### config.mk
export PLATFORM = asap7
export DESIGN_NAME = win_collision_detector
export DESIGN_NICKNAME = d
export VERILOG_FILES = /design/src/rtl/collision_pkg.sv /design/src/rtl/win_collision_detector.sv
export SDC_FILE = /design/constraint.sdc
export NUM_CORES = 1
export LEC_CHECK = 0
export ABC_AREA = 1
export BUFFER_PORTS_ARGS = -buffer_cell BUFx2_ASAP7_75t_R
export CAP_MARGIN = 40
export CORE_UTILIZATION = 40
export CORNER = WC
export DETAILED_ROUTE_END_ITERATION = 6
export PLACE_DENSITY = 0.68
export SLEW_MARGIN = 30
export SYNTH_ARGS = -nofsm -noshare
export SYNTH_HDL_FRONTEND = slang
export SYNTH_SLANG_ARGS = --single-unit
### constraint.sdc
# times in ps, capacitances in fF
create_clock -name clk -period 605 [get_ports clk]
set_input_delay 30.25 -clock clk [delete_from_list [all_inputs] [get_ports clk]]
set_output_delay 30.25 -clock clk [all_outputs]
set_load 1 [all_outputs]
### src/rtl/collision_pkg.sv
// Shared definitions for the collision/win detection layer: controller states
// and player edge-code bit positions.
package collision_pkg;

  localparam int EDGE_W      = 4;
  localparam int EDGE_LEFT   = 3;
  localparam int EDGE_TOP    = 2;
  localparam int EDGE_RIGHT  = 1;
  localparam int EDGE_BOTTOM = 0;

  typedef enum logic [1:0] {
    WAIT_SOF = 2'd0,
    ACCUM    = 2'd1,
    REPORT   = 2'd2
  } state_t;

endpackage

### src/rtl/win_collision_detector.sv
// Accumulates player/wall and player/win pixel overlaps over a VGA frame and
// reports them once per frame, plus a sticky win flag after consecutive win frames.
module win_collision_detector
  import collision_pkg::*;
#(
  parameter int WIN_FRAMES = 2
) (
  input  logic              clk,
  input  logic              resetN,
  input  logic              startOfFrame,
  input  logic              playerDrawingRequest,
  input  logic [EDGE_W-1:0] playerHitEdgeCode,
  input  logic              winDrawingRequest,
  input  logic              wallDrawingRequest,
  input  logic              clearWin,
  output logic              collisionWall,
  output logic              collisionWin,
  output logic [EDGE_W-1:0] wallEdgeCode,
  output logic              gameWon
);

  localparam logic [3:0] WIN_TARGET = 4'(WIN_FRAMES);

  state_t            state;
  logic              wall_hit;
  logic              win_hit;
  logic [EDGE_W-1:0] edge_acc;
  logic [3:0]        win_cnt;

  logic              wall_now;
  logic              win_now;
  logic [EDGE_W-1:0] edge_now;
  logic              snap_wall;
  logic              snap_win;
  logic [EDGE_W-1:0] snap_edge;
  logic              snapshot;
  logic [3:0]        win_cnt_next;

  // The frame-ending cycle's own overlap belongs to the frame it closes.
  assign wall_now  = playerDrawingRequest & wallDrawingRequest;
  assign win_now   = playerDrawingRequest & winDrawingRequest;
  assign edge_now  = wall_now ? playerHitEdgeCode : '0;
  assign snap_wall = wall_hit | wall_now;
  assign snap_win  = win_hit | win_now;
  assign snap_edge = edge_acc | edge_now;
  assign snapshot  = (state == ACCUM) && startOfFrame;

  always_comb begin
    win_cnt_next = 4'd0;
    if (snap_win) begin
      win_cnt_next = (win_cnt >= WIN_TARGET) ? WIN_TARGET : win_cnt + 4'd1;
    end
  end

  always_ff @(posedge clk or negedge resetN) begin
    if (!resetN) begin
      state         <= WAIT_SOF;
      wall_hit      <= 1'b0;
      win_hit       <= 1'b0;
      edge_acc      <= '0;
      collisionWall <= 1'b0;
      collisionWin  <= 1'b0;
      wallEdgeCode  <= '0;
      win_cnt       <= 4'd0;
      gameWon       <= 1'b0;
    end else begin
      collisionWall <= 1'b0;
      collisionWin  <= 1'b0;

      case (state)
        WAIT_SOF: begin
          if (startOfFrame) begin
            state <= ACCUM;
          end
        end
        ACCUM: begin
          if (startOfFrame) begin
            collisionWall <= snap_wall;
            collisionWin  <= snap_win;
            if (snap_wall) begin
              wallEdgeCode <= snap_edge;
            end
            wall_hit <= 1'b0;
            win_hit  <= 1'b0;
            edge_acc <= '0;
            state    <= REPORT;
          end else begin
            wall_hit <= snap_wall;
            win_hit  <= snap_win;
            edge_acc <= snap_edge;
          end
        end
        REPORT: begin
          // A start-of-frame here cannot occur and is deliberately ignored.
          wall_hit <= snap_wall;
          win_hit  <= snap_win;
          edge_acc <= snap_edge;
          state    <= ACCUM;
        end
        default: begin
          state <= WAIT_SOF;
        end
      endcase

      if (clearWin) begin
        win_cnt <= 4'd0;
        gameWon <= 1'b0;
      end else if (snapshot) begin
        win_cnt <= win_cnt_next;
        if (win_cnt_next == WIN_TARGET) begin
          gameWon <= 1'b1;
        end
      end
    end
  end

endmodule

# == Yosys cells after proc, flatten, opt, wreduce, memory -nomap -nowiden ==
# Cells that the tools add are included.
# totals
register_bits,19
output_inout_bits,7
elab_cells,50
input_bits,11
# classes
n_lt_le_gt_ge,1
reduce_logical,8
mux,21
n_eq_ne,5
n_bitwise,5
addsub,1
# ops
cell,count
4-bit 2-to-1 mux,6
1-bit 2-to-1 mux,9
4-bit case mux with 2 select lines,1
2-bit case mux with 3 select lines,1
2-bit nonzero test,3
4-bit by 1-bit adder with 4-bit output (second input constant),1
4-bit by 2-bit == test with 1-bit output (second input constant),1
4-bit by 2-bit >= comparator with 1-bit output (second input constant),1
2-bit 2-to-1 mux,2
2-bit != test (second input constant),2
4-bit bitwise OR,1
1-bit case mux with 2 select lines,2
2-bit AND reduction,2
3-bit AND reduction,1
1-bit AND,2
2-bit by 1-bit == test with 1-bit output (second input constant),1
2-bit == test (second input constant),1
2-bit zero test,1
1-bit bitwise OR,2
1-bit logical AND,1

# == Logic depth before layout (Yosys ltp) ==
# depth
word_depth,7
depth_mapped,5
depth_no_buf,5

# == Worst setup path before layout ==
# OpenSTA, ideal clock, no wires.
# synth_path
kind,register to register
startpoint,register state[0]
endpoint,register wall_hit
period_less_slack_ps,305.7
setup_slack_ps,299.3
setup_time_ps,39.5
stages_incl_launch_ff,6
t_arrival_ps,266.3
n_path_buf,0
t_required_ps,565.5
cell_sequence,DFFASRHQNx1 -> INVx4 -> NOR2x1 -> NOR2x1 -> NAND2x1 -> AOI21x1
# synth_between
elab_chain_len,2
word_cells_on_any_way,4
classes_between,eq/ne: 2; mux: 1; reduce/logical: 1
# synth_rtl
item,line,text
from (decl),win_collision_detector.sv:24,state_t state;
from (signal assigned),win_collision_detector.sv:57,state <= WAIT_SOF;
from (signal assigned),win_collision_detector.sv:73,state <= ACCUM;
from (signal assigned),win_collision_detector.sv:86,state <= REPORT;
2-bit == test or 2-bit by 1-bit == test with 1-bit output (tied branches),win_collision_detector.sv:70,case (state)
1-bit case mux with 2 select lines or 2-bit nonzero test (tied branches),n/a,
to (signal assigned),win_collision_detector.sv:88,wall_hit <= snap_wall;
to (signal assigned),win_collision_detector.sv:95,wall_hit <= snap_wall;
to (decl),win_collision_detector.sv:25,logic wall_hit;
# Several ways; a longest one is shown, not always the timed one.
# A chain may end at the register's enable or synchronous reset.

# == Worst setup path after layout ==
# Same ends and word-level chain as after synthesis.

==> Flow_metrics.wiki <==
{| class="wikitable"
! Metric !! Value
|-
| Core area || roughly 30 sq um
|-
| Total die area || a little under 60 sq um
|-
| Clock transition time at the flip-flop clock pins of the worst setup and hold paths || around 45 ps
|-
| Maximum fanout along the worst path || 5
|-
| Via count || 849
|-
| Port Buf Inserts || 17
|-
| Inserted Clock Buffers || 3
|-
| Clock root buffer master || BUFx2_ASAP7_75t_R
|-
| Number of setup violations in the final report || 0
|-
| Area overhead of the layout relative to synthesis || 27.0%
|-
| Num rows || 20
|-
| TritonCTS sink count || 17
|-
| Critical hold path startpoint || playerHitEdgeCode[2]
|-
| Number of buffers inserted to repair setup after CTS || 0
|-
| Pin slew with the least headroom to its limit || about 140 ps
|-
| First-pass GRT wire length || about 370 um
|-
| Placed Area || 16.2 sq um
|-
| Count of inserted antenna diode cells || 0
|-
| Unrepaired setup endpoints after global routing || no
|-
| Clock insertion delay at the later pin of the skew report || approximately 64 ps
|-
| TritonCTS clock tree || built
|-
| Outcome || finished, final reports clean
|-
| Number of iterations in the first detailed-routing pass || 2
|-
| Leading post-synthesis cells by cell area || DFFASRHQNx1_ASAP7_75t_R, OAI21x1_ASAP7_75t_R, INVx1_ASAP7_75t_R
|-
| Final design area excluding fillers || 16.7 sq um
|-
| Largest net degree at the start of global routing || 18
|-
| Portion of synthesized cell area occupied by the leading cell type || around half
|-
| Startpoint of the lowest-slack register-to-register path || state[0]
|-
| Remaining number of nets flagged by the antenna check after routing || 0
|-
| Horiz. Die Dim || between 7 and 8 um
|-
| Worst Hold Class || in2reg
|-
| Maximum count of clock buffers along a single path || 2
|-
| Share of the cycle needed by the critical path after routing || 53.7%
|-
| Setup TNS || 0 ps
|-
| Number of H-tree levels || 1
|-
| Leading cell types in the layout, fill and taps excluded || INVx1_ASAP7_75t_R, BUFx2_ASAP7_75t_R, DFFASRHQNx1_ASAP7_75t_R, TIEHIx1_ASAP7_75t_R
|-
| Tmin final || 325 ps
|-
| Number of gates resized after CTS || 0
|-
| DRT iter0 DRCs || 23
|-
| Post-Syn Area || roughly 13 sq um
|-
| Final Skew || between 4 and 5 ps
|-
| Type of the worst setup path || reg2reg
|-
| Cells on worst reg2reg path || 5
|-
| Vias per inst || between 4 and 5
|-
| Pwr dens || 5060 nW/um^2
|-
| End point of the most critical hold path || edge_acc[2]
|-
| Data arrival, critical path || about 360 ps
|-
| Warning count from the yosys run || 1
|-
| Slack of the worst reg-to-reg path || 280 ps
|-
| Post-synthesis instance total || 92
|-
| Library cells used by synthesis || 14
|-
| Mean instance size in the synthesized netlist || approximately 0.14 sq um
|-
| Share of post-route cells with drive strength above 1 || approximately a quarter
|-
| FMAX || around 3100 MHz
|-
| Weighted congestion at the end of routability-driven global placement || 0.466
|-
| Post-detailed-routing wire length || between 200 and 250 um
|-
| Leakage power total || between 0.1 and 0.15 uW
|-
| Yosys reg bits || 17
|-
| Die Height || 7.72 um
|-
| Worst rel slew slack || a little under three fifths
|-
| Proportion of synthesized chip area in sequential cells || between 40% and 50%
|-
| Residual DRC count || 0
|-
| Endpoints failing hold || 0
|-
| Routed length per instance || ~1.2 um
|-
| Total gr overflow || 0
|-
| Required time at the worst-slack endpoint || about 640 ps
|-
| GRT Overall Usage || between 4 and 5%
|-
| Number of ports placed on the die boundary || 18
|-
| Critical path endpoint category || flop
|-
| FILL cells || 193
|-
| Via count of the first global-routing pass || 896
|-
| Initial Util || between 40 and 50%
|-
| Worst IR Drop VDD || around 2.5 mV
|-
| Final HPWL DP || 170 um
|-
| Critical path startpoint category || flop
|-
| Hold Path Cell Cnt || 4
|-
| Pins Over Slew Limit || 0
|-
| Post-layout nets || 143
|-
| Max-cap violation count || 0
|-
| Capturing point of the worst reg2reg path || wall_hit
|-
| Synth area leader || DFFASRHQNx1_ASAP7_75t_R
|}
[power by group]
part | switching, uW | internal, uW | leakage [uW]
clock | 7.85 | 5.24 | 0.00377
sequential | 4.87 | 28.5 | 0.0335
combinational | 24.8 | 12.9 | 0.103
total | 37.5 | 46.7 | 0.140
[metrics by stage]
step / util (%) / instances / hold WS (ps) / worst slack [ps] / power [uW]
floorplan: - / 108 / 2.00 / 299 / 63.9
global placement: 53.0 / 165 / 52.9 / 288 / 71.5
detailed placement: 53.0 / 165 / 55.0 / 285 / 72.1
CTS: 54.4 / 171 / 12.3 / 280 / 85.2
global route: 54.4 / 171 / 12.5 / 267 / 88.1
finish: 54.4 / 171 / 13.7 / 280 / 84.3
[worst max-delay path by stage]
stage                         from          end  slack [ps]  cells past startpoint
after floorplan           state[0]     wall_hit         299                      5
after global routing      state[0]     wall_hit         267                      5
after CTS                 state[0]     wall_hit         280                      5
after detailed placement  state[0]  edge_acc[2]         285                      5
after global placement    state[0]  edge_acc[0]         288                      5
final                     state[0]     wall_hit         280                      5
[timing repair]
action,4_1_cts,5_1_grt
hold buffers,2,0
endpoints found under the setup margin,0,0
hold endpoints to repair,17,0
[sequential cells by signal, indices dropped and copies added (netlist names)]
register / flops
win_cnt: 2
collisionWall: 1
wallEdgeCode: 4
gameWon: 1
state: 2
edge_acc: 4
win_hit: 1
wall_hit: 1
collisionWin: 1
[cells in the mapped netlist (all sizes together)]
| master | count |
|---|---|
| NAND2 | 12 |
| TIEHI | 1 |
| NOR3 | 1 |
| DFFASRHQN | 17 |
| INV | 27 |
| OA21 | 4 |
| NOR2 | 5 |
| NAND3 | 5 |
| OAI21 | 11 |
| AOI21 | 8 |
| AO21 | 1 |
[kinds of logic (layout without fill, tap and decap cells)]
logic type	count (synthesis)	count (layout)	synth area share, %
buffers and inverters	27	50	9.68
AOI/OAI and AO/OA	24	24	20.7
and+or+nand+nor	23	23	20.1
DFF	17	17	49.2
other	1	17	0.334
[critical path, stage by stage, from the launching register on]
cell and delay (ps):
DFFASRHQNx1_ASAP7_75t_R 137, INVx4_ASAP7_75t_R 30, NOR2x1_ASAP7_75t_R 29, NOR2x1_ASAP7_75t_R 52
NAND2x1_ASAP7_75t_R 26, AOI21x1_ASAP7_75t_R 20
[area by class of cell]
| cell class | count | area [sq um] | share of cell area [%] |
|---|---|---|---|
| flip-flops and latches | 17 | 6.44 | 38.7 |
| clock buffers | 4 | 0.292 | 1.75 |
| inverters | 27 | 1.27 | 7.62 |
| well taps | 40 | 1.17 | 7.01 |
| tie cells | 17 | 0.744 | 4.47 |
| multi-input cells | 47 | 5.35 | 32.1 |
| repair buffers | 19 | 1.39 | 8.32 |
[routing by layer]
| metal | track usage [%] | vias up | wire length, um |
|---|---|---|---|
| M1 | - | 337 | - |
| M2 | 9.48 | 453 | 78 |
| M3 | 10.4 | 41 | 104 |
| M4 | 1.68 | 18 | 16 |
| M5 | 2.50 | 0 | 13 |
| M6 | 0 | 0 | 0 |
| M7 | 0 | - | 0 |
No activity file was read; power rests on OpenSTA's default activity.
